### src/rtl/lsu_pkg.sv
// Shared encodings for the load/store unit: access sizes, exception causes, FSM states.
package lsu_pkg;

    localparam logic [1:0] SZ_B = 2'b00;
    localparam logic [1:0] SZ_H = 2'b01;
    localparam logic [1:0] SZ_W = 2'b10;
    localparam logic [1:0] SZ_D = 2'b11;

    localparam logic [1:0] EXC_NONE     = 2'b00;
    localparam logic [1:0] EXC_MISAL_LD = 2'b01;
    localparam logic [1:0] EXC_MISAL_ST = 2'b10;
    localparam logic [1:0] EXC_ILL_SIZE = 2'b11;

    typedef enum logic [1:0] {
        ST_IDLE = 2'd0,
        ST_REQ  = 2'd1,
        ST_WAIT = 2'd2
    } lsu_state_e;

    // Byte-enable pattern of an aligned access at offset 0: (1 << bytes) - 1.
    function automatic logic [7:0] size_be(input logic [1:0] size);
        logic [7:0] be;
        case (size)
            SZ_B:    be = 8'h01;
            SZ_H:    be = 8'h03;
            SZ_W:    be = 8'h0F;
            default: be = 8'hFF;
        endcase
        return be;
    endfunction

    // Low address bits that must be zero for a naturally aligned access.
    function automatic logic [2:0] size_align_mask(input logic [1:0] size);
        logic [2:0] m;
        case (size)
            SZ_B:    m = 3'd0;
            SZ_H:    m = 3'd1;
            SZ_W:    m = 3'd3;
            default: m = 3'd7;
        endcase
        return m;
    endfunction

endpackage

### src/rtl/lsu_pipe_if.sv
// Execute, writeback and data-memory signals of the load/store unit.
interface lsu_pipe_if #(
    parameter int unsigned XLEN = 32
);
    localparam int unsigned BE_W = XLEN / 8;

    logic            lsu_valid_i;
    logic            lsu_ready_o;
    logic            lsu_we_i;
    logic [1:0]      lsu_size_i;
    logic            lsu_unsigned_i;
    logic [XLEN-1:0] lsu_addr_i;
    logic [XLEN-1:0] lsu_wdata_i;
    logic [4:0]      lsu_rd_i;

    logic            wb_valid_o;
    logic [4:0]      wb_rd_o;
    logic [XLEN-1:0] wb_data_o;
    logic            done_o;
    logic            exc_o;
    logic [1:0]      exc_cause_o;

    logic            mem_req_o;
    logic            mem_gnt_i;
    logic            mem_we_o;
    logic [BE_W-1:0] mem_be_o;
    logic [XLEN-1:0] mem_addr_o;
    logic [XLEN-1:0] mem_wdata_o;
    logic            mem_rvalid_i;
    logic [XLEN-1:0] mem_rdata_i;

    modport slave (
        input  lsu_valid_i, lsu_we_i, lsu_size_i, lsu_unsigned_i, lsu_addr_i, lsu_wdata_i, lsu_rd_i,
        output lsu_ready_o,
        output wb_valid_o, wb_rd_o, wb_data_o, done_o, exc_o, exc_cause_o,
        output mem_req_o, mem_we_o, mem_be_o, mem_addr_o, mem_wdata_o,
        input  mem_gnt_i, mem_rvalid_i, mem_rdata_i
    );

    modport master (
        output lsu_valid_i, lsu_we_i, lsu_size_i, lsu_unsigned_i, lsu_addr_i, lsu_wdata_i, lsu_rd_i,
        input  lsu_ready_o,
        input  wb_valid_o, wb_rd_o, wb_data_o, done_o, exc_o, exc_cause_o,
        input  mem_req_o, mem_we_o, mem_be_o, mem_addr_o, mem_wdata_o,
        output mem_gnt_i, mem_rvalid_i, mem_rdata_i
    );

endinterface

### src/rtl/lsu_align.sv
// Lane alignment: byte enables and store-data shift, load-data extract and extend.
module lsu_align
    import lsu_pkg::*;
#(
    parameter int unsigned XLEN = 32
) (
    input  logic [1:0]                  size,
    input  logic                        uns,
    input  logic [$clog2(XLEN/8)-1:0]   off,
    input  logic [XLEN-1:0]             wdata,
    input  logic [XLEN-1:0]             rdata,
    output logic [XLEN/8-1:0]           be_c,
    output logic [XLEN-1:0]             wdata_c,
    output logic [XLEN-1:0]             rdata_c
);
    localparam int unsigned BE_W  = XLEN / 8;
    localparam int unsigned OFF_W = $clog2(BE_W);

    logic [XLEN-1:0]    rd_sh;
    logic [XLEN-1:0]    keep_mask;
    logic               msb;
    logic [OFF_W+2:0]   bit_sh;

    assign bit_sh  = {off, 3'b000};
    assign be_c    = BE_W'(size_be(size)) << off;
    assign wdata_c = wdata << bit_sh;
    assign rd_sh   = rdata >> bit_sh;

    // Pick the field width and its sign bit, then sign- or zero-fill above it.
    always_comb begin
        keep_mask = '1;
        msb       = 1'b0;
        case (size)
            SZ_B: begin
                keep_mask = XLEN'(8'hFF);
                msb       = rd_sh[7];
            end
            SZ_H: begin
                keep_mask = XLEN'(16'hFFFF);
                msb       = rd_sh[15];
            end
            SZ_W: begin
                keep_mask = XLEN'(32'hFFFF_FFFF);
                msb       = rd_sh[31];
            end
            default: begin
                keep_mask = '1;
                msb       = 1'b0;
            end
        endcase
        rdata_c = (msb && !uns) ? (rd_sh | ~keep_mask) : (rd_sh & keep_mask);
    end

endmodule

### src/rtl/lsu_pipe.sv
// Single-outstanding load/store unit between execute and the data-memory port.
module lsu_pipe
    import lsu_pkg::*;
#(
    parameter int unsigned XLEN = 32
) (
    input  logic        clk,
    input  logic        rstn,
    lsu_pipe_if.slave   bus
);
    localparam int unsigned BE_W  = XLEN / 8;
    localparam int unsigned OFF_W = $clog2(BE_W);

    lsu_state_e         state_q, state_d;

    logic               accept_c, illegal_c, misal_c, exc_c;
    logic [OFF_W-1:0]   in_off_c;

    logic [1:0]         op_size_q, op_size_d;
    logic               op_uns_q, op_uns_d;
    logic [OFF_W-1:0]   op_off_q, op_off_d;
    logic [4:0]         op_rd_q, op_rd_d;

    logic               ready_q, ready_d;
    logic               req_q, req_d;
    logic               we_q, we_d;
    logic [BE_W-1:0]    be_q, be_d;
    logic [XLEN-1:0]    addr_q, addr_d;
    logic [XLEN-1:0]    wdata_q, wdata_d;
    logic               wb_valid_q, wb_valid_d;
    logic [4:0]         wb_rd_q, wb_rd_d;
    logic [XLEN-1:0]    wb_data_q, wb_data_d;
    logic               done_q, done_d;
    logic               exc_q, exc_d;
    logic [1:0]         cause_q, cause_d;

    logic [1:0]         al_size;
    logic               al_uns;
    logic [OFF_W-1:0]   al_off;
    logic [BE_W-1:0]    al_be;
    logic [XLEN-1:0]    al_wdata, al_rdata;

    assign in_off_c  = bus.lsu_addr_i[OFF_W-1:0];
    assign accept_c  = bus.lsu_valid_i && ready_q && (state_q == ST_IDLE);
    assign illegal_c = (XLEN < 64) && (bus.lsu_size_i == SZ_D);
    assign misal_c   = (in_off_c & OFF_W'(size_align_mask(bus.lsu_size_i))) != '0;
    assign exc_c     = illegal_c || misal_c;

    // The aligner sees the incoming op while idle, the latched op afterwards.
    assign al_size = (state_q == ST_IDLE) ? bus.lsu_size_i     : op_size_q;
    assign al_uns  = (state_q == ST_IDLE) ? bus.lsu_unsigned_i : op_uns_q;
    assign al_off  = (state_q == ST_IDLE) ? in_off_c           : op_off_q;

    lsu_align #(.XLEN(XLEN)) u_align (
        .size    (al_size),
        .uns     (al_uns),
        .off     (al_off),
        .wdata   (bus.lsu_wdata_i),
        .rdata   (bus.mem_rdata_i),
        .be_c    (al_be),
        .wdata_c (al_wdata),
        .rdata_c (al_rdata)
    );

    // State register.
    always_ff @(posedge clk) begin
        if (rstn) state_q <= ST_IDLE;
        else      state_q <= state_d;
    end

    // Next-state: exceptions stay idle, otherwise request then wait for the response.
    always_comb begin
        state_d = state_q;
        case (state_q)
            ST_IDLE: if (accept_c && !exc_c) state_d = ST_REQ;
            ST_REQ:  if (bus.mem_gnt_i)      state_d = ST_WAIT;
            ST_WAIT: if (bus.mem_rvalid_i)   state_d = ST_IDLE;
            default: state_d = ST_IDLE;
        endcase
    end

    // Output next values: buses and writeback data hold, pulses default low.
    always_comb begin
        op_size_d  = op_size_q;
        op_uns_d   = op_uns_q;
        op_off_d   = op_off_q;
        op_rd_d    = op_rd_q;
        ready_d    = ready_q;
        req_d      = req_q;
        we_d       = we_q;
        be_d       = be_q;
        addr_d     = addr_q;
        wdata_d    = wdata_q;
        wb_rd_d    = wb_rd_q;
        wb_data_d  = wb_data_q;
        wb_valid_d = 1'b0;
        done_d     = 1'b0;
        exc_d      = 1'b0;
        cause_d    = EXC_NONE;
        case (state_q)
            ST_IDLE: begin
                if (accept_c) begin
                    if (exc_c) begin
                        exc_d   = 1'b1;
                        cause_d = illegal_c       ? EXC_ILL_SIZE :
                                  bus.lsu_we_i    ? EXC_MISAL_ST : EXC_MISAL_LD;
                    end else begin
                        op_size_d = bus.lsu_size_i;
                        op_uns_d  = bus.lsu_unsigned_i;
                        op_off_d  = in_off_c;
                        op_rd_d   = bus.lsu_rd_i;
                        ready_d   = 1'b0;
                        req_d     = 1'b1;
                        we_d      = bus.lsu_we_i;
                        be_d      = al_be;
                        addr_d    = {bus.lsu_addr_i[XLEN-1:OFF_W], OFF_W'(0)};
                        wdata_d   = al_wdata;
                    end
                end
            end
            ST_REQ: begin
                if (bus.mem_gnt_i) req_d = 1'b0;
            end
            ST_WAIT: begin
                if (bus.mem_rvalid_i) begin
                    done_d  = 1'b1;
                    ready_d = 1'b1;
                    if (!we_q) begin
                        wb_valid_d = 1'b1;
                        wb_rd_d    = op_rd_q;
                        wb_data_d  = al_rdata;
                    end
                end
            end
            default: ;
        endcase
    end

    // Registered outputs and latched operation fields.
    always_ff @(posedge clk) begin
        if (rstn) begin
            op_size_q  <= SZ_B;
            op_uns_q   <= 1'b0;
            op_off_q   <= '0;
            op_rd_q    <= '0;
            ready_q    <= 1'b1;
            req_q      <= 1'b0;
            we_q       <= 1'b0;
            be_q       <= '0;
            addr_q     <= '0;
            wdata_q    <= '0;
            wb_valid_q <= 1'b0;
            wb_rd_q    <= '0;
            wb_data_q  <= '0;
            done_q     <= 1'b0;
            exc_q      <= 1'b0;
            cause_q    <= EXC_NONE;
        end else begin
            op_size_q  <= op_size_d;
            op_uns_q   <= op_uns_d;
            op_off_q   <= op_off_d;
            op_rd_q    <= op_rd_d;
            ready_q    <= ready_d;
            req_q      <= req_d;
            we_q       <= we_d;
            be_q       <= be_d;
            addr_q     <= addr_d;
            wdata_q    <= wdata_d;
            wb_valid_q <= wb_valid_d;
            wb_rd_q    <= wb_rd_d;
            wb_data_q  <= wb_data_d;
            done_q     <= done_d;
            exc_q      <= exc_d;
            cause_q    <= cause_d;
        end
    end

    assign bus.lsu_ready_o = ready_q;
    assign bus.mem_req_o   = req_q;
    assign bus.mem_we_o    = we_q;
    assign bus.mem_be_o    = be_q;
    assign bus.mem_addr_o  = addr_q;
    assign bus.mem_wdata_o = wdata_q;
    assign bus.wb_valid_o  = wb_valid_q;
    assign bus.wb_rd_o     = wb_rd_q;
    assign bus.wb_data_o   = wb_data_q;
    assign bus.done_o      = done_q;
    assign bus.exc_o       = exc_q;
    assign bus.exc_cause_o = cause_q;

endmodule

### src/flat_wrapper.sv
// flat-port wrapper written by rule: the top's interface ports become plain ports
module lsu_pipe_flat import lsu_pkg::*;
#(
    parameter int unsigned XLEN = 32
)
  (clk, rstn, bus_lsu_valid_i, bus_lsu_we_i, bus_lsu_size_i, bus_lsu_unsigned_i, bus_lsu_addr_i, bus_lsu_wdata_i, bus_lsu_rd_i, bus_lsu_ready_o, bus_wb_valid_o, bus_wb_rd_o, bus_wb_data_o, bus_done_o, bus_exc_o, bus_exc_cause_o, bus_mem_req_o, bus_mem_we_o, bus_mem_be_o, bus_mem_addr_o, bus_mem_wdata_o, bus_mem_gnt_i, bus_mem_rvalid_i, bus_mem_rdata_i);
  lsu_pipe_if #(.XLEN(XLEN)) bus_i ();
  input  logic clk;
  input  logic rstn;
  input wire logic [$bits(bus_i.lsu_valid_i)-1:0] bus_lsu_valid_i;
  input wire logic [$bits(bus_i.lsu_we_i)-1:0] bus_lsu_we_i;
  input wire logic [$bits(bus_i.lsu_size_i)-1:0] bus_lsu_size_i;
  input wire logic [$bits(bus_i.lsu_unsigned_i)-1:0] bus_lsu_unsigned_i;
  input wire logic [$bits(bus_i.lsu_addr_i)-1:0] bus_lsu_addr_i;
  input wire logic [$bits(bus_i.lsu_wdata_i)-1:0] bus_lsu_wdata_i;
  input wire logic [$bits(bus_i.lsu_rd_i)-1:0] bus_lsu_rd_i;
  output wire logic [$bits(bus_i.lsu_ready_o)-1:0] bus_lsu_ready_o;
  output wire logic [$bits(bus_i.wb_valid_o)-1:0] bus_wb_valid_o;
  output wire logic [$bits(bus_i.wb_rd_o)-1:0] bus_wb_rd_o;
  output wire logic [$bits(bus_i.wb_data_o)-1:0] bus_wb_data_o;
  output wire logic [$bits(bus_i.done_o)-1:0] bus_done_o;
  output wire logic [$bits(bus_i.exc_o)-1:0] bus_exc_o;
  output wire logic [$bits(bus_i.exc_cause_o)-1:0] bus_exc_cause_o;
  output wire logic [$bits(bus_i.mem_req_o)-1:0] bus_mem_req_o;
  output wire logic [$bits(bus_i.mem_we_o)-1:0] bus_mem_we_o;
  output wire logic [$bits(bus_i.mem_be_o)-1:0] bus_mem_be_o;
  output wire logic [$bits(bus_i.mem_addr_o)-1:0] bus_mem_addr_o;
  output wire logic [$bits(bus_i.mem_wdata_o)-1:0] bus_mem_wdata_o;
  input wire logic [$bits(bus_i.mem_gnt_i)-1:0] bus_mem_gnt_i;
  input wire logic [$bits(bus_i.mem_rvalid_i)-1:0] bus_mem_rvalid_i;
  input wire logic [$bits(bus_i.mem_rdata_i)-1:0] bus_mem_rdata_i;
  assign bus_i.lsu_valid_i = bus_lsu_valid_i;
  assign bus_i.lsu_we_i = bus_lsu_we_i;
  assign bus_i.lsu_size_i = bus_lsu_size_i;
  assign bus_i.lsu_unsigned_i = bus_lsu_unsigned_i;
  assign bus_i.lsu_addr_i = bus_lsu_addr_i;
  assign bus_i.lsu_wdata_i = bus_lsu_wdata_i;
  assign bus_i.lsu_rd_i = bus_lsu_rd_i;
  assign bus_lsu_ready_o = bus_i.lsu_ready_o;
  assign bus_wb_valid_o = bus_i.wb_valid_o;
  assign bus_wb_rd_o = bus_i.wb_rd_o;
  assign bus_wb_data_o = bus_i.wb_data_o;
  assign bus_done_o = bus_i.done_o;
  assign bus_exc_o = bus_i.exc_o;
  assign bus_exc_cause_o = bus_i.exc_cause_o;
  assign bus_mem_req_o = bus_i.mem_req_o;
  assign bus_mem_we_o = bus_i.mem_we_o;
  assign bus_mem_be_o = bus_i.mem_be_o;
  assign bus_mem_addr_o = bus_i.mem_addr_o;
  assign bus_mem_wdata_o = bus_i.mem_wdata_o;
  assign bus_i.mem_gnt_i = bus_mem_gnt_i;
  assign bus_i.mem_rvalid_i = bus_mem_rvalid_i;
  assign bus_i.mem_rdata_i = bus_mem_rdata_i;
  lsu_pipe #(.XLEN(XLEN)) u_core (.clk(clk), .rstn(rstn), .bus(bus_i));
endmodule
### config.mk
export PLATFORM = asap7
export DESIGN_NAME = lsu_pipe_flat
export DESIGN_NICKNAME = d
export VERILOG_FILES = /design/src/rtl/lsu_pkg.sv /design/src/rtl/lsu_pipe_if.sv /design/src/rtl/lsu_align.sv /design/src/rtl/lsu_pipe.sv /design/src/flat_wrapper.sv
export SDC_FILE = /design/constraint.sdc
export NUM_CORES = 1
export LEC_CHECK = 0
export BUFFER_PORTS_ARGS = -buffer_cell BUFx2_ASAP7_75t_R
export CELL_PAD_IN_SITES_DETAIL_PLACEMENT = 1
export CELL_PAD_IN_SITES_GLOBAL_PLACEMENT = 1
export CORE_ASPECT_RATIO = 0.6
export CORE_MARGIN = 1
export CORE_UTILIZATION = 42
export CORNER = WC
export CTS_BUF_LIST = BUFx8_ASAP7_75t_R
export DETAILED_ROUTE_END_ITERATION = 10
export PLACE_DENSITY = 0.93
export SYNTH_ARGS = -nofsm -noshare
export SYNTH_HDL_FRONTEND = slang
export SYNTH_SLANG_ARGS = --single-unit
### constraint.sdc
# times in ps, capacitances in fF
create_clock -name clk -period 544 [get_ports clk]
set_input_delay 27.2 -clock clk [delete_from_list [all_inputs] [get_ports clk]]
set_output_delay 27.2 -clock clk [all_outputs]
set_load 2 [all_outputs]
== Word-level counts from Yosys, hierarchy flattened ==
Index checks and enable logic that the tools add are counted.
Operators by class
  shifts and indexed selects: 3
  mux-type cells: 25
  bitwise logic cells: 10
  equal/unequal tests: 12
  reduce and logical (&&, ||, !) cells: 22
Operators by type and width (number)
  $pmux W32 S2: 1
  $and A32 B32 Y32: 1
  $mux W32: 1
  $not A32 Y32: 1
  $or A32 B32 Y32: 1
  $shl A32 B5 Y32: 1
  $shr A32 B5 Y32: 1
  $mux W2: 7
  $pmux W2 S3: 2
  $pmux W4 S3: 1
  $mux W1: 10
  $reduce_and A3 Y1: 3
  $eq A2 B2 Y1 const B: 4
  $ne A2 B2 Y1 const B: 4
  $reduce_and A4 Y1: 2
  $eq A2 B1 Y1 const B: 3
  $logic_not A2 Y1: 3
  $not A1 Y1: 6
  $reduce_bool A2 Y1: 3
  $reduce_or A3 Y1: 2
  $logic_and A1 B1 Y1: 4
  $pmux W1 S2: 2
  $reduce_or A4 Y1: 1
  $shl A4 B2 Y4: 1
  other kinds (6): 7
Storage, ports and cells
  input bits: 110
  register bits after elaboration: 123

== Longest topological paths before layout ==
Gate-level depths: netlist of the first run.
  depth in word-level cells: 9
  depth in mapped cells: 10
  depth with buffers taken out: 6

== Modules after synthesis ==
From an unflattened synthesis of the first run, not the netlist that was laid out.
Second synthesis, totals
  cell total of the unflattened synthesis: 922
  area, all modules: 103.533 um^2
By module, submodules not included
  lsu_pipe: cells an instance 674, times used 1, seq. area each 35.867 um^2, area an instance 80.482 um^2
  lsu_align: cells an instance 248, times used 1, seq. area each 0.000 um^2, area an instance 23.051 um^2

== Worst setup path before layout of the first run ==
OpenSTA, ideal clock, no wires.
  path kind: flip-flop to flip-flop
  start: reg u_core.state_q[1]
  end: reg u_core.wb_data_q[30], in the netlist u_core.bus.wb_data_o[30]
  slack: 37.4 ps
  arrival time: 477.5 ps
  setup time: 29.1 ps
  period minus slack after synthesis: 506.6 ps
  data required time: 514.9 ps
  stages on the path, launching flop included: 9
  path through: DFFHQNx1 > NAND2x2 > BUFx5 > OR3x1 > NAND2x1 > AND4x2 > BUFx2 > OR5x1 > AND3x2
On the way
  longest elaborated chain between the ends: 7
RTL lines
  start: declaration: RTL line lsu_pipe.sv:14  | lsu_state_e state_q, state_d;
  start signal: assignment: RTL line lsu_pipe.sv:68  | else state_q <= state_d;
  parallel branches: the longest is 7 deep, another holds $shr A32 B5 Y32
  end signal: assignment: RTL line lsu_pipe.sv:171  | wb_data_q <= wb_data_d;
  end: declaration: RTL line lsu_pipe.sv:32  | logic [XLEN-1:0] wb_data_q, wb_data_d;
Parallel ways; which one is timed is not known.
A chain may end at the register's enable or synchronous reset.

== Worst setup path in the final report of the first run ==
  start: reg u_core.state_q[0]
  end: reg u_core.wb_data_q[22], in the netlist u_core.bus.wb_data_o[22]
The elaborated chain is that of the path after synthesis.

==> qor.tcl, run 1 <==
set qor(status) {complete, no violations}
set qor(crit_family) {simple AND/OR/NAND/NOR gates}
set qor(final-setup-viol-count) 0
set qor(slew_violations) 0
set qor(setup_total_negative_slack_ps) 0
set qor(drc) 0
set qor(rows) 44
set qor(grt_first_pass_wirelength_um) 4279
set qor(vias_per_cell) 7.912
set qor(area_taken_by_multi_input_logic_gates_sq_um) 50.45
set qor(floorplan.die.width_um) 22.09
set qor(critPathArrivalTime_ps) 613
set qor(clk_pin_slew_worst_paths_ps) 24
set qor(top_usage_layer) {M2}
set qor(max_freq_ghz) 1.895
set qor(power_mw) 0.5724
set qor(cts_sinks) 123
set qor(post_synthesis_instance_area_sq_um) 101.7
set qor(timing.clock.skew_ps) 5.039
set qor(clockRootBuffer) {BUFx8_ASAP7_75t_R}
set qor(floorplan.die_area_sq_um) 310.5
set qor(gr-usage-all-layers) 0.1093
set qor(netlist-cell-type-count) 34
set qor(p_per_area_nw_per_um2) 4819
set qor(postRouteAntennaNets) 0
set qor(route.detailed.wl_per_inst_um) 2.576
set qor(tritoncts) {built}
set qor(worst_ep_required_time_ps) 630
set qor(worstHoldPathType) {primary input to register}
set qor(diodes) 0
set qor(grt_start_max_net_pins) 85
set qor(vias_in_the_first_global_route) 8089
set qor(end_kind) {register}
set qor(nFillCells) 1711
set qor(fin_nets) 1127
set qor(wl_um) 2880
set qor(synth.avg_cell_area_sq_um) 0.1181
set qor(drt_first_pass_iters) 4
set qor(buffers_added_on_ports) 220
set qor(detailed_routed_wire_length_on_m3_um) 1221
set qor(timing.critical_path.slowest_cell_delay_ps) 108
set qor(power_leakage_nw) 1601
set qor(cts_max_path_buffers) 2
set qor(grtUsagem3) 0.1892
set qor(min_period_ps) 527.8
set qor(placeableCoreArea_sq_um) 238.0
set qor(critical_path_peak_fanout) 14
set qor(max_slew_margin) 0.2912
set qor(ys_seq_area_frac) 0.3526
set qor(share_of_post_route_cells_with_drive_strength_above_1) 0.4932
set qor(m4WireLength_um) 435
set qor(vdd_ir_drop_max_uv) 1882
set qor(grt_remaining_overflow) 0
set qor(period_share) 0.9701
set qor(grt_util_m4) 0.05615
set qor(floorplan.initialDensity) 0.4274
set qor(place.detailed.hpwl_um) 2111
set qor(ctsHtreeMaxLevel) 4
set qor(post_synthesis_instance_total) 861
set qor(cts_inserted_buffers) 17
set qor(critical_path_class) {register to register}
set qor(rsz0062_at_grt) {no}
set qor(ioPinCount) 223
set qor(crit_slowest_cell) {DFFHQNx1_ASAP7_75t_R}
set qor(areaGrowthSynthToFinish_pct) 16.77
set qor(startpoint_type) {register}
set qor(critical_path.cell_chain) {BUFx2, AND2x4, AND3x1, OR4x1, AO32x1, BUFx3, OR5x1, AND3x2}
set qor(buffering_stage_count_on_the_worst_path_with_inverters_included) 2
set qor(globalRoutem2Util) 0.2582
set qor(drt_iter0_drc) 327
set qor(hold_viol) 0
set qor(maxCapViolations) 0
set qor(yosys.area.top_type_share) 0.3526
set qor(detail_route.wirelength.m2_um) 1074
set qor(final_cell_utilization_of_the_core) 0.4991
set qor(max_slew.worst_pin.slew_ps) 226.8
set qor(die_h_um) 14.06
set qor(routed-via-count) 8846
set qor(netlist.top_cell.by_area) {DFFHQNx1_ASAP7_75t_R}
set qor(clock_latency_ps) 90
set qor(synthesis.yosys.warnings) 1
set qor(ff_latch_area_sq_um) 35.87
set qor(gp_congestion) 0.5748
set qor(synth-seq-cells) 123
set qor(netlist_top_cells_area) {DFFHQNx1_ASAP7_75t_R (35%), BUFx2_ASAP7_75t_R (8.7%), OA211x2_ASAP7_75t_R (8.6%), AO221x1_ASAP7_75t_R (6.6%), AND3x1_ASAP7_75t_R (6.2%)}
==> stage by stage <==
stage	worst slack [ps]	instance area, sq um	hold WS [ps]	cells
CTS	21.27	118.1	0.1158	1108
floorplan	37.37	101.8	44.34	862
detailed placement	25.36	113.0	68.99	1068
global placement	34.22	113.0	67.98	1068
finish	16.25	118.8	5.173	1118
global route	6.490	118.8	0.6350	1118
==> repair_timing <==
action / CTS / global route
setup endpoints to repair: 0 / 1
resized for setup: 0 / 0
setup buffers: 0 / 3
hold endpoints to repair: 11 / 7
hold buffers: 8 / 7
==> report_power, final <==
group          internal [mW]  leakage [nW]  switching, mW
sequential             0.230           322        0.00532
combinational         0.0663          1200         0.0753
clock                  0.102          81.1         0.0924
total                  0.398          1600          0.173
==> Yosys cell counts <==
library cell / instances
BUFx6f_ASAP7_75t_R: 4
OAI21x1_ASAP7_75t_R: 2
OR5x1_ASAP7_75t_R: 17
BUFx3_ASAP7_75t_R: 3
OR2x2_ASAP7_75t_R: 11
AOI211x1_ASAP7_75t_R: 3
DFFHQNx1_ASAP7_75t_R: 123
AO21x1_ASAP7_75t_R: 30
AOI21x1_ASAP7_75t_R: 1
OA21x2_ASAP7_75t_R: 61
NOR2x1_ASAP7_75t_R: 6
TIELOx1_ASAP7_75t_R: 1
NAND2x2_ASAP7_75t_R: 3
OR4x1_ASAP7_75t_R: 3
OA22x2_ASAP7_75t_R: 1
AND3x2_ASAP7_75t_R: 10
AND3x1_ASAP7_75t_R: 72
BUFx5_ASAP7_75t_R: 1
AND2x2_ASAP7_75t_R: 43
AND2x4_ASAP7_75t_R: 2
OA211x2_ASAP7_75t_R: 75
AND4x2_ASAP7_75t_R: 1
AO221x1_ASAP7_75t_R: 46
OR2x6_ASAP7_75t_R: 1
OR3x1_ASAP7_75t_R: 45
AO31x2_ASAP7_75t_R: 1
NAND2x1_ASAP7_75t_R: 16
AO22x1_ASAP7_75t_R: 10
AND4x1_ASAP7_75t_R: 9
AO32x1_ASAP7_75t_R: 10
INVx1_ASAP7_75t_R: 126
AND5x1_ASAP7_75t_R: 1
BUFx2_ASAP7_75t_R: 122
NAND3x1_ASAP7_75t_R: 1
==> worst paths after layout <==
path,start,to,slack (ps),cells after the start
setup / recovery,u_core.state_q[0],u_core.bus.wb_data_o[22],16,8
hold / removal,bus_lsu_wdata_i[2],u_core.bus.mem_wdata_o[2],5,3
setup reg to reg,u_core.state_q[0],u_core.bus.wb_data_o[22],16,8
hold reg to reg,u_core.bus.mem_be_o[2],u_core.bus.mem_be_o[2],88,1
==> cells in the final DEF (no fill, tap or decap), types with 3 or more instances in the layout <==
cell type / instances
AOI211x1_ASAP7_75t_R: 3
INVx4_ASAP7_75t_R: 3
AND4x1_ASAP7_75t_R: 9
INVx2_ASAP7_75t_R: 3
INVx5_ASAP7_75t_R: 4
AND3x2_ASAP7_75t_R: 10
OR3x1_ASAP7_75t_R: 45
AO21x1_ASAP7_75t_R: 30
DFFHQNx1_ASAP7_75t_R: 123
AO32x1_ASAP7_75t_R: 10
BUFx2_ASAP7_75t_R: 258
OA211x2_ASAP7_75t_R: 75
AO221x1_ASAP7_75t_R: 46
BUFx8_ASAP7_75t_R: 19
AND2x2_ASAP7_75t_R: 43
AO22x1_ASAP7_75t_R: 10
OA21x2_ASAP7_75t_R: 61
AND3x1_ASAP7_75t_R: 72
NAND2x2_ASAP7_75t_R: 3
OR4x1_ASAP7_75t_R: 3
OR5x1_ASAP7_75t_R: 17
BUFx6f_ASAP7_75t_R: 4
NAND2x1_ASAP7_75t_R: 16
OR2x2_ASAP7_75t_R: 11
INVx1_ASAP7_75t_R: 125
NOR2x1_ASAP7_75t_R: 6
==> registers in the layout (all words and copies together) (netlist names), 2 cells and up <==
signal and cells:
u_core.bus.exc_cause_o 2, u_core.bus.mem_addr_o 30, u_core.bus.mem_be_o 4, u_core.bus.mem_wdata_o 32, u_core.bus.wb_data_o 32, u_core.bus.wb_rd_o 5, u_core.op_off_q 2, u_core.op_rd_q 5
u_core.op_size_q 2, u_core.state_q 2
==> worst min-delay path, cell delays in order <==
cell and delay [ps]:
BUFx2_ASAP7_75t_R 27, AO32x1_ASAP7_75t_R 34, AND2x2_ASAP7_75t_R 28
==> layout make-up <==
type,count,area share
multi-input cells,481,0.4247
flip-flops and latches,123,0.3020
repair buffers,266,0.1667
inverters,126,0.04677
clock buffers,19,0.02799
well taps,88,0.02160
clock inverters,13,0.009574
tie cells,2,0.0007365
==> cells by family after synthesis <==
group | Yosys count | share of synthesized area
DFF | 123 | 0.3526
other | 1 | 0.0004300
buffers and inverters | 256 | 0.1511
and+or+nand+nor | 241 | 0.2203
AOI/OAI and AO/OA | 240 | 0.2756
==> routing by layer <==
layer,vias up,part of all wire
M6,2,0
M5,2,0.051
M2,4640,0.37
M3,747,0.42
M7,-,0
M4,158,0.15
M1,3297,-
Power figures use the tool's default switching activity.
==> run 2, diff against run 1 <==
--- a/config.mk
+++ b/config.mk
@@ -14,6 +14,7 @@
 export CORNER = WC
 export CTS_BUF_LIST = BUFx8_ASAP7_75t_R
 export DETAILED_ROUTE_END_ITERATION = 10
+export HOLD_SLACK_MARGIN = 8.0
 export PLACE_DENSITY = 0.93
 export SYNTH_ARGS = -nofsm -noshare
 export SYNTH_HDL_FRONTEND = slang
==> qor.tcl, run 2 (same netlist as run 1, synthesis figures left out) <==
set qor(floorplan.die.width_um) 22.09 ;# unchanged
set qor(final-setup-viol-count) 0 ;# unchanged
set qor(ctsHtreeMaxLevel) 4 ;# unchanged
set qor(r2r_cells) 8 ;# unchanged
set qor(clockRootBuffer) {BUFx8_ASAP7_75t_R}
set qor(tritoncts) {built}
set qor(detail_route.wirelength.m2_um) 1080 ;# +0.56%
set qor(hold_viol) 0 ;# unchanged
set qor(globalRoutem2Util) 0.2633 ;# +0.005133
set qor(grt_first_pass_wirelength_um) 4447 ;# +3.9%
set qor(buffers_added_on_ports) 220 ;# unchanged
set qor(top_usage_layer) {M2}
set qor(critical_path_peak_fanout) 14 ;# unchanged
set qor(end_kind) {register}
set qor(route.detailed.wl_per_inst_um) 2.557 ;# -0.74%
set qor(r2r-start) {u_core.state_q[0]}
set qor(critPathArrivalTime_ps) 613 ;# about the same
set qor(switchingPower_mw) 0.1747 ;# +0.99%
set qor(cts_resized) 0 ;# unchanged
set qor(vias_in_the_first_global_route) 8385 ;# +3.7%
set qor(vdd_ir_drop_max_uv) 1882 ;# about the same
set qor(fin_nets) 1176 ;# +4.3%
set qor(grt_remaining_overflow) 0 ;# unchanged
set qor(gp_congestion) 0.5748 ;# unchanged
set qor(grt_start_max_net_pins) 85 ;# unchanged
set qor(drt_first_pass_iters) 4 ;# unchanged
set qor(postRouteAntennaNets) 0 ;# unchanged
set qor(final_non_filler_cells) 1167 ;# +4.4%
set qor(critical_path_class) {register to register}
set qor(internal_power_consumption_mw) 0.4013 ;# +0.86%
set qor(grt_util_m4) 0.05339 ;# -0.002763
set qor(grtUsagem3) 0.2061 ;# +0.01689
set qor(timing.hold.worst_path_depth) 3 ;# unchanged
set qor(detailed_routed_wire_length_on_m3_um) 1307 ;# +7.0%
set qor(worstHoldPathType) {primary input to register}
set qor(vias_per_cell) 7.798 ;# -1.4%
set qor(diodes) 0 ;# unchanged
set qor(place.detailed.hpwl_um) 2111 ;# unchanged
set qor(cts_sinks) 123 ;# unchanged
set qor(period_share) 0.9691 ;# -0.001032
set qor(floorplan.initialDensity) 0.4274 ;# unchanged
set qor(status) {complete, no violations}
set qor(clk_pin_slew_worst_paths_ps) 24 ;# about the same
set qor(clock_latency_ps) 91 ;# about the same
set qor(layout_setup_ws_ps) 16.81 ;# +0.5616 ps
set qor(ioPinCount) 223 ;# unchanged
set qor(hold_ep) {u_core.bus.mem_addr_o[4]}
set qor(p_per_area_nw_per_um2) 4721 ;# -2.0%
set qor(cts_inserted_buffers) 17 ;# unchanged
set qor(die_h_um) 14.06 ;# unchanged
set qor(share_of_post_route_cells_with_drive_strength_above_1) 0.5162 ;# +0.02301
set qor(worst_hold_startpoint) {bus_lsu_addr_i[4]}
set qor(maxCapViolations) 0 ;# unchanged
set qor(power_leakage_nw) 1649 ;# +3.0%
set qor(floorplan.die_area_sq_um) 310.5 ;# unchanged
set qor(max_slew_margin) 0.2739 ;# -0.01736
set qor(rsz0062_at_grt) {no}
set qor(setup_total_negative_slack_ps) 0 ;# unchanged
set qor(timing.clock.skew_ps) 5.246 ;# +0.2071 ps
set qor(m4WireLength_um) 447 ;# +2.8%
set qor(worst_ep_required_time_ps) 630 ;# about the same
set qor(final_design_area_no_fill_sq_um) 122.4 ;# +3.0%
set qor(drc) 0 ;# unchanged
set qor(max_slew.worst_pin.slew_ps) 232.4 ;# +5.554 ps
set qor(areaGrowthSynthToFinish_pct) 20.28
set qor(p_comb_frac) 0.256 ;# +0.007
set qor(gr-usage-all-layers) 0.1136 ;# +0.004245
set qor(worstReg2RegEnd) {u_core.bus.wb_data_o[22]}
set qor(power.switching_fraction) 0.3024 ;# about the same
set qor(startpoint_type) {register}
set qor(most_common_cell_after_layout_fill_and_taps_aside) {BUFx2_ASAP7_75t_R}
set qor(placeableCoreArea_sq_um) 238.0 ;# unchanged
set qor(max_freq_ghz) 1.897 ;# +0.11%
set qor(pwr-share-clk) 0.336 ;# -0.003
set qor(mostFrequentLayoutCells) {BUFx2_ASAP7_75t_R (307), INVx1_ASAP7_75t_R (125), DFFHQNx1_ASAP7_75t_R (123)}
set qor(rrSetupSlack_ps) 17 ;# about the same
set qor(pre_cts_ws_ps) 25.36 ;# unchanged
set qor(rows) 44 ;# unchanged
set qor(nFillCells) 1725 ;# +0.82%
set qor(wl_um) 2984 ;# +3.6%
set qor(drt_iter0_drc) 344 ;# +5.2%
set qor(min_period_ps) 527.2 ;# -0.5616 ps
set qor(place_area_sq_um) 113.0 ;# unchanged
set qor(cts_max_path_buffers) 2 ;# unchanged
set qor(fraction_of_power_consumed_by_sequential_logic) 0.408 ;# -0.004
set qor(routed-via-count) 9100 ;# +2.9%
set qor(cell_total_after_placement) 1068 ;# unchanged
set qor(slew_violations) 0 ;# unchanged
[run 2: cell types whose count changed in the layout (fill, tap and decap cells not counted), sizes merged]
cell,delta
BUF,+49
[run 2: layout make-up]
cell class	count	area, sq um	share of cell area
multi-input cells	481	50.45	0.4123
clock buffers	19	3.324	0.02717
inverters	126	5.555	0.04540
well taps	88	2.566	0.02097
tie cells	2	0.08748	0.0007150
flip-flops and latches	123	35.87	0.2931
repair buffers	315	23.37	0.1910
clock inverters	13	1.137	0.009295
[run 2: layer usage]
layer,vias to the layer above,share of wire
M4,160,0.15
M7,-,0
M3,800,0.44
M2,4741,0.36
M1,3395,-
M6,2,0
M5,2,0.050
[run 2: power groups by stage]
stage	combinational [mW]	sequential (mW)	clock [mW]
floorplan	0.112	0.242	0
global placement	0.139	0.243	0
detailed placement	0.140	0.243	0
CTS	0.146	0.236	0.195
global route	0.154	0.236	0.203
finish	0.148	0.236	0.194
[run 2: worst max-delay path by stage]
stage	startpoint	to	slack [ps]	depth (start not counted)
finish	u_core.state_q[0]	u_core.bus.wb_data_o[22]	17	8
global route	u_core.state_q[1]	u_core.bus.wb_data_o[31]	6	8
CTS	u_core.state_q[1]	u_core.bus.wb_data_o[22]	21	8
detailed placement	u_core.state_q[1]	u_core.bus.wb_data_o[27]	25	7
global placement	u_core.state_q[1]	u_core.bus.wb_data_o[30]	34	7
floorplan	u_core.state_q[1]	u_core.bus.wb_data_o[30]	37	8
[run 2: metrics by stage]
| stage | hold slack (ps) | power, mW | utilization |
|---|---|---|---|
| after floorplan | 44.34 | 0.3542 | - |
| after global placement | 67.98 | 0.3811 | 0.4748 |
| after detailed placement | 68.99 | 0.3826 | 0.4748 |
| after CTS | 8.011 | 0.5767 | 0.5104 |
| after global routing | 8.139 | 0.5932 | 0.5141 |
| final | 10.36 | 0.5776 | 0.5141 |
[run 2: critical path, cell delays in order (launching register included)]
cell and delay [ps]:
DFFHQNx1_ASAP7_75t_R 108, BUFx2_ASAP7_75t_R 53, AND2x4_ASAP7_75t_R 42, AND3x1_ASAP7_75t_R 30, OR4x1_ASAP7_75t_R 65, AO32x1_ASAP7_75t_R 67
BUFx3_ASAP7_75t_R 52, OR5x1_ASAP7_75t_R 71, AND3x2_ASAP7_75t_R 29
[run 2: repair_timing]
action,in CTS,in global routing
endpoints found under the setup margin,0,1
endpoints found under the hold margin,53,9
setup buffers,0,3
hold buffers,55,9
==> run 3, diff against run 2 <==
--- a/config.mk
+++ b/config.mk
@@ -9,7 +9,7 @@
 export CELL_PAD_IN_SITES_DETAIL_PLACEMENT = 1
 export CELL_PAD_IN_SITES_GLOBAL_PLACEMENT = 1
 export CORE_ASPECT_RATIO = 0.6
-export CORE_MARGIN = 1
+export CORE_MARGIN = 0.5
 export CORE_UTILIZATION = 42
 export CORNER = WC
 export CTS_BUF_LIST = BUFx8_ASAP7_75t_R
==> qor.tcl, run 3 (same netlist as run 1, synthesis figures left out) <==
set qor(r2r-start) {u_core.state_q[1]}
set qor(buffers_added_on_ports) 220 ;# unchanged
set qor(floorplan.die_area_sq_um) 275.3 ;# -11%
set qor(postRouteAntennaNets) 0 ;# unchanged
set qor(grt_start_max_net_pins) 87 ;# +2.4%
set qor(clk_pin_slew_worst_paths_ps) 23 ;# about the same
set qor(clock_latency_ps) 91 ;# about the same
set qor(layout_setup_ws_ps) 18.12 ;# +1.309 ps
set qor(rsz0062_at_grt) {no}
set qor(drc) 0 ;# unchanged
set qor(fin_nets) 1158 ;# -1.5%
set qor(vias_in_the_first_global_route) 8115 ;# -3.2%
set qor(gp_congestion) 0.5779 ;# +0.54%
set qor(grt_first_pass_wirelength_um) 4272 ;# -3.9%
set qor(clockRootBuffer) {BUFx8_ASAP7_75t_R}
set qor(wl_um) 2845 ;# -4.7%
set qor(worst_ep_required_time_ps) 614 ;# -16 ps
set qor(worstReg2RegEnd) {u_core.bus.mem_wdata_o[8]}
set qor(cts_max_path_buffers) 2 ;# unchanged
set qor(power_leakage_nw) 1622 ;# -1.6%
set qor(hold_viol) 0 ;# unchanged
set qor(vias_per_cell) 7.956 ;# +2.0%
set qor(end_kind) {register}
set qor(grt_remaining_overflow) 0 ;# unchanged
set qor(ctsHoldBuffers) 42 ;# -24%
set qor(rrSetupSlack_ps) 18 ;# about the same
set qor(maxCapViolations) 0 ;# unchanged
set qor(areaGrowthSynthToFinish_pct) 18.69
set qor(setup_total_negative_slack_ps) 0 ;# unchanged
set qor(diodes) 0 ;# unchanged
set qor(vdd_ir_drop_max_uv) 1763 ;# -6.3%
set qor(r2r_cells) 7 ;# -1
set qor(gr-usage-all-layers) 0.1238 ;# +0.01021
set qor(final-setup-viol-count) 0 ;# unchanged
set qor(critPathCapture) {u_core.bus.mem_wdata_o[8]}
set qor(worstHoldPathType) {primary input to register}
set qor(cts_setup_buffers) 0 ;# unchanged
set qor(cts_resized) 0 ;# unchanged
set qor(drt_first_pass_iters) 5 ;# +1
set qor(startpoint_type) {register}
set qor(timing.critical_path.from) {u_core.state_q[1]}
set qor(status) {complete, no violations}
set qor(die_h_um) 13.06 ;# -7.1%
set qor(critical_path_peak_fanout) 33 ;# +19
set qor(cell_total_after_placement) 1065 ;# -0.28%
set qor(floorplan.die.width_um) 21.09 ;# -4.5%
set qor(routed-via-count) 9141 ;# +0.45%
set qor(mostFrequentLayoutCells) {BUFx2_ASAP7_75t_R (286), INVx1_ASAP7_75t_R (128), DFFHQNx1_ASAP7_75t_R (123)}
set qor(p_per_area_nw_per_um2) 4665 ;# -1.2%
set qor(max_slew.worst_pin.slew_ps) 228.6 ;# -3.725 ps
set qor(cts_inserted_buffers) 17 ;# unchanged
set qor(placeableCoreArea_sq_um) 238.0 ;# unchanged
set qor(power_mw) 0.5632 ;# -2.5%
set qor(most_common_cell_after_layout_fill_and_taps_aside) {BUFx2_ASAP7_75t_R}
set qor(route.detailed.wl_per_inst_um) 2.476 ;# -3.2%
set qor(floorplan.initialDensity) 0.4274 ;# unchanged
set qor(ioPinCount) 223 ;# unchanged
set qor(critPathArrivalTime_ps) 596 ;# -18 ps
set qor(rows) 44 ;# unchanged
set qor(period_share) 0.9667 ;# -0.002405
set qor(drt_iter0_drc) 367 ;# +6.7%
set qor(timing.clock.skew_ps) 6.405 ;# +1.159 ps
set qor(pre_cts_ws_ps) 26.83 ;# +1.471 ps
set qor(share_of_post_route_cells_with_drive_strength_above_1) 0.5052 ;# -0.01103
set qor(final_non_filler_cells) 1149 ;# -1.5%
set qor(critical_path_class) {register to register}
set qor(slew_violations) 0 ;# unchanged
set qor(min_period_ps) 525.9 ;# -1.309 ps
set qor(ctsHtreeMaxLevel) 4 ;# unchanged
set qor(max_slew_margin) 0.2855 ;# +0.01164
set qor(cts_sinks) 123 ;# unchanged
set qor(tritoncts) {built}
set qor(place.detailed.hpwl_um) 2045 ;# -3.1%
set qor(max_freq_ghz) 1.902 ;# +0.25%
[run 3: cell types whose count changed in the layout (fill, tap and decap cells not counted), sizes merged]
cell	before	now
BUF	334	315
INV	139	140
[run 3: layout make-up]
cell class | instances | area (sq um)
fill | 1739 | 117.3
multi-input combinational | 481 | 50.45
sequential | 123 | 35.87
timing repair buffer | 297 | 22.07
inverter | 126 | 5.555
clock buffer | 18 | 3.149
tap | 88 | 2.566
clock inverter | 14 | 0.9914
tie | 2 | 0.08748
[run 3: stage by stage]
| stage | instance area (sq um) | util | hold slack, ps |
|---|---|---|---|
| 4_1_cts | 120.0 | 0.5042 | 8.176 |
| 2_1_floorplan | 101.8 | - | 44.34 |
| 3_5_place_dp | 112.8 | 0.4740 | 68.34 |
| 6_report | 120.7 | 0.5073 | 10.64 |
| 5_1_grt | 120.7 | 0.5073 | 8.111 |
| 3_3_place_gp | 112.8 | 0.4740 | 67.87 |
[run 3: power breakdown]
group          switching (mW)  internal, mW  leakage, nW
logic                  0.0762        0.0687         1230
clock network          0.0870        0.0946         73.5
registers             0.00506         0.230          322
[run 3: layer usage]
| metal | global-route usage | vias to the layer above | routed length, um |
|---|---|---|---|
| M2 | 0.3006 | 4804 | 1094 |
| M7 | 0 | - | 0 |
| M6 | 0 | 0 | 0 |
| M1 | - | 3359 | - |
| M5 | 0.03084 | 0 | 104 |
| M3 | 0.2235 | 811 | 1231 |
| M4 | 0.04840 | 167 | 415 |
[run 3: how the worst min path moves through the flow]
stage / to / cells after the start / slack, ps / start
after floorplan: u_core.bus.exc_cause_o[1] / 1 / 44 / bus_lsu_we_i
after global placement: u_core.state_q[0] / 2 / 68 / rstn
after detailed placement: u_core.state_q[0] / 2 / 68 / rstn
after CTS: u_core.bus.mem_addr_o[16] / 3 / 8 / bus_lsu_addr_i[16]
after global routing: u_core.bus.mem_addr_o[20] / 3 / 8 / bus_lsu_addr_i[20]
final: u_core.bus.mem_addr_o[20] / 3 / 11 / bus_lsu_addr_i[20]
[run 3: worst max-delay path, cell delays in order (launching register included)]
cell and delay [ps]:
DFFHQNx1_ASAP7_75t_R 92, NAND2x2_ASAP7_75t_R 48, OR2x6_ASAP7_75t_R 68, NAND2x1_ASAP7_75t_R 32, BUFx3_ASAP7_75t_R 71, AND2x2_ASAP7_75t_R 91
AO22x1_ASAP7_75t_R 54, AND2x2_ASAP7_75t_R 32
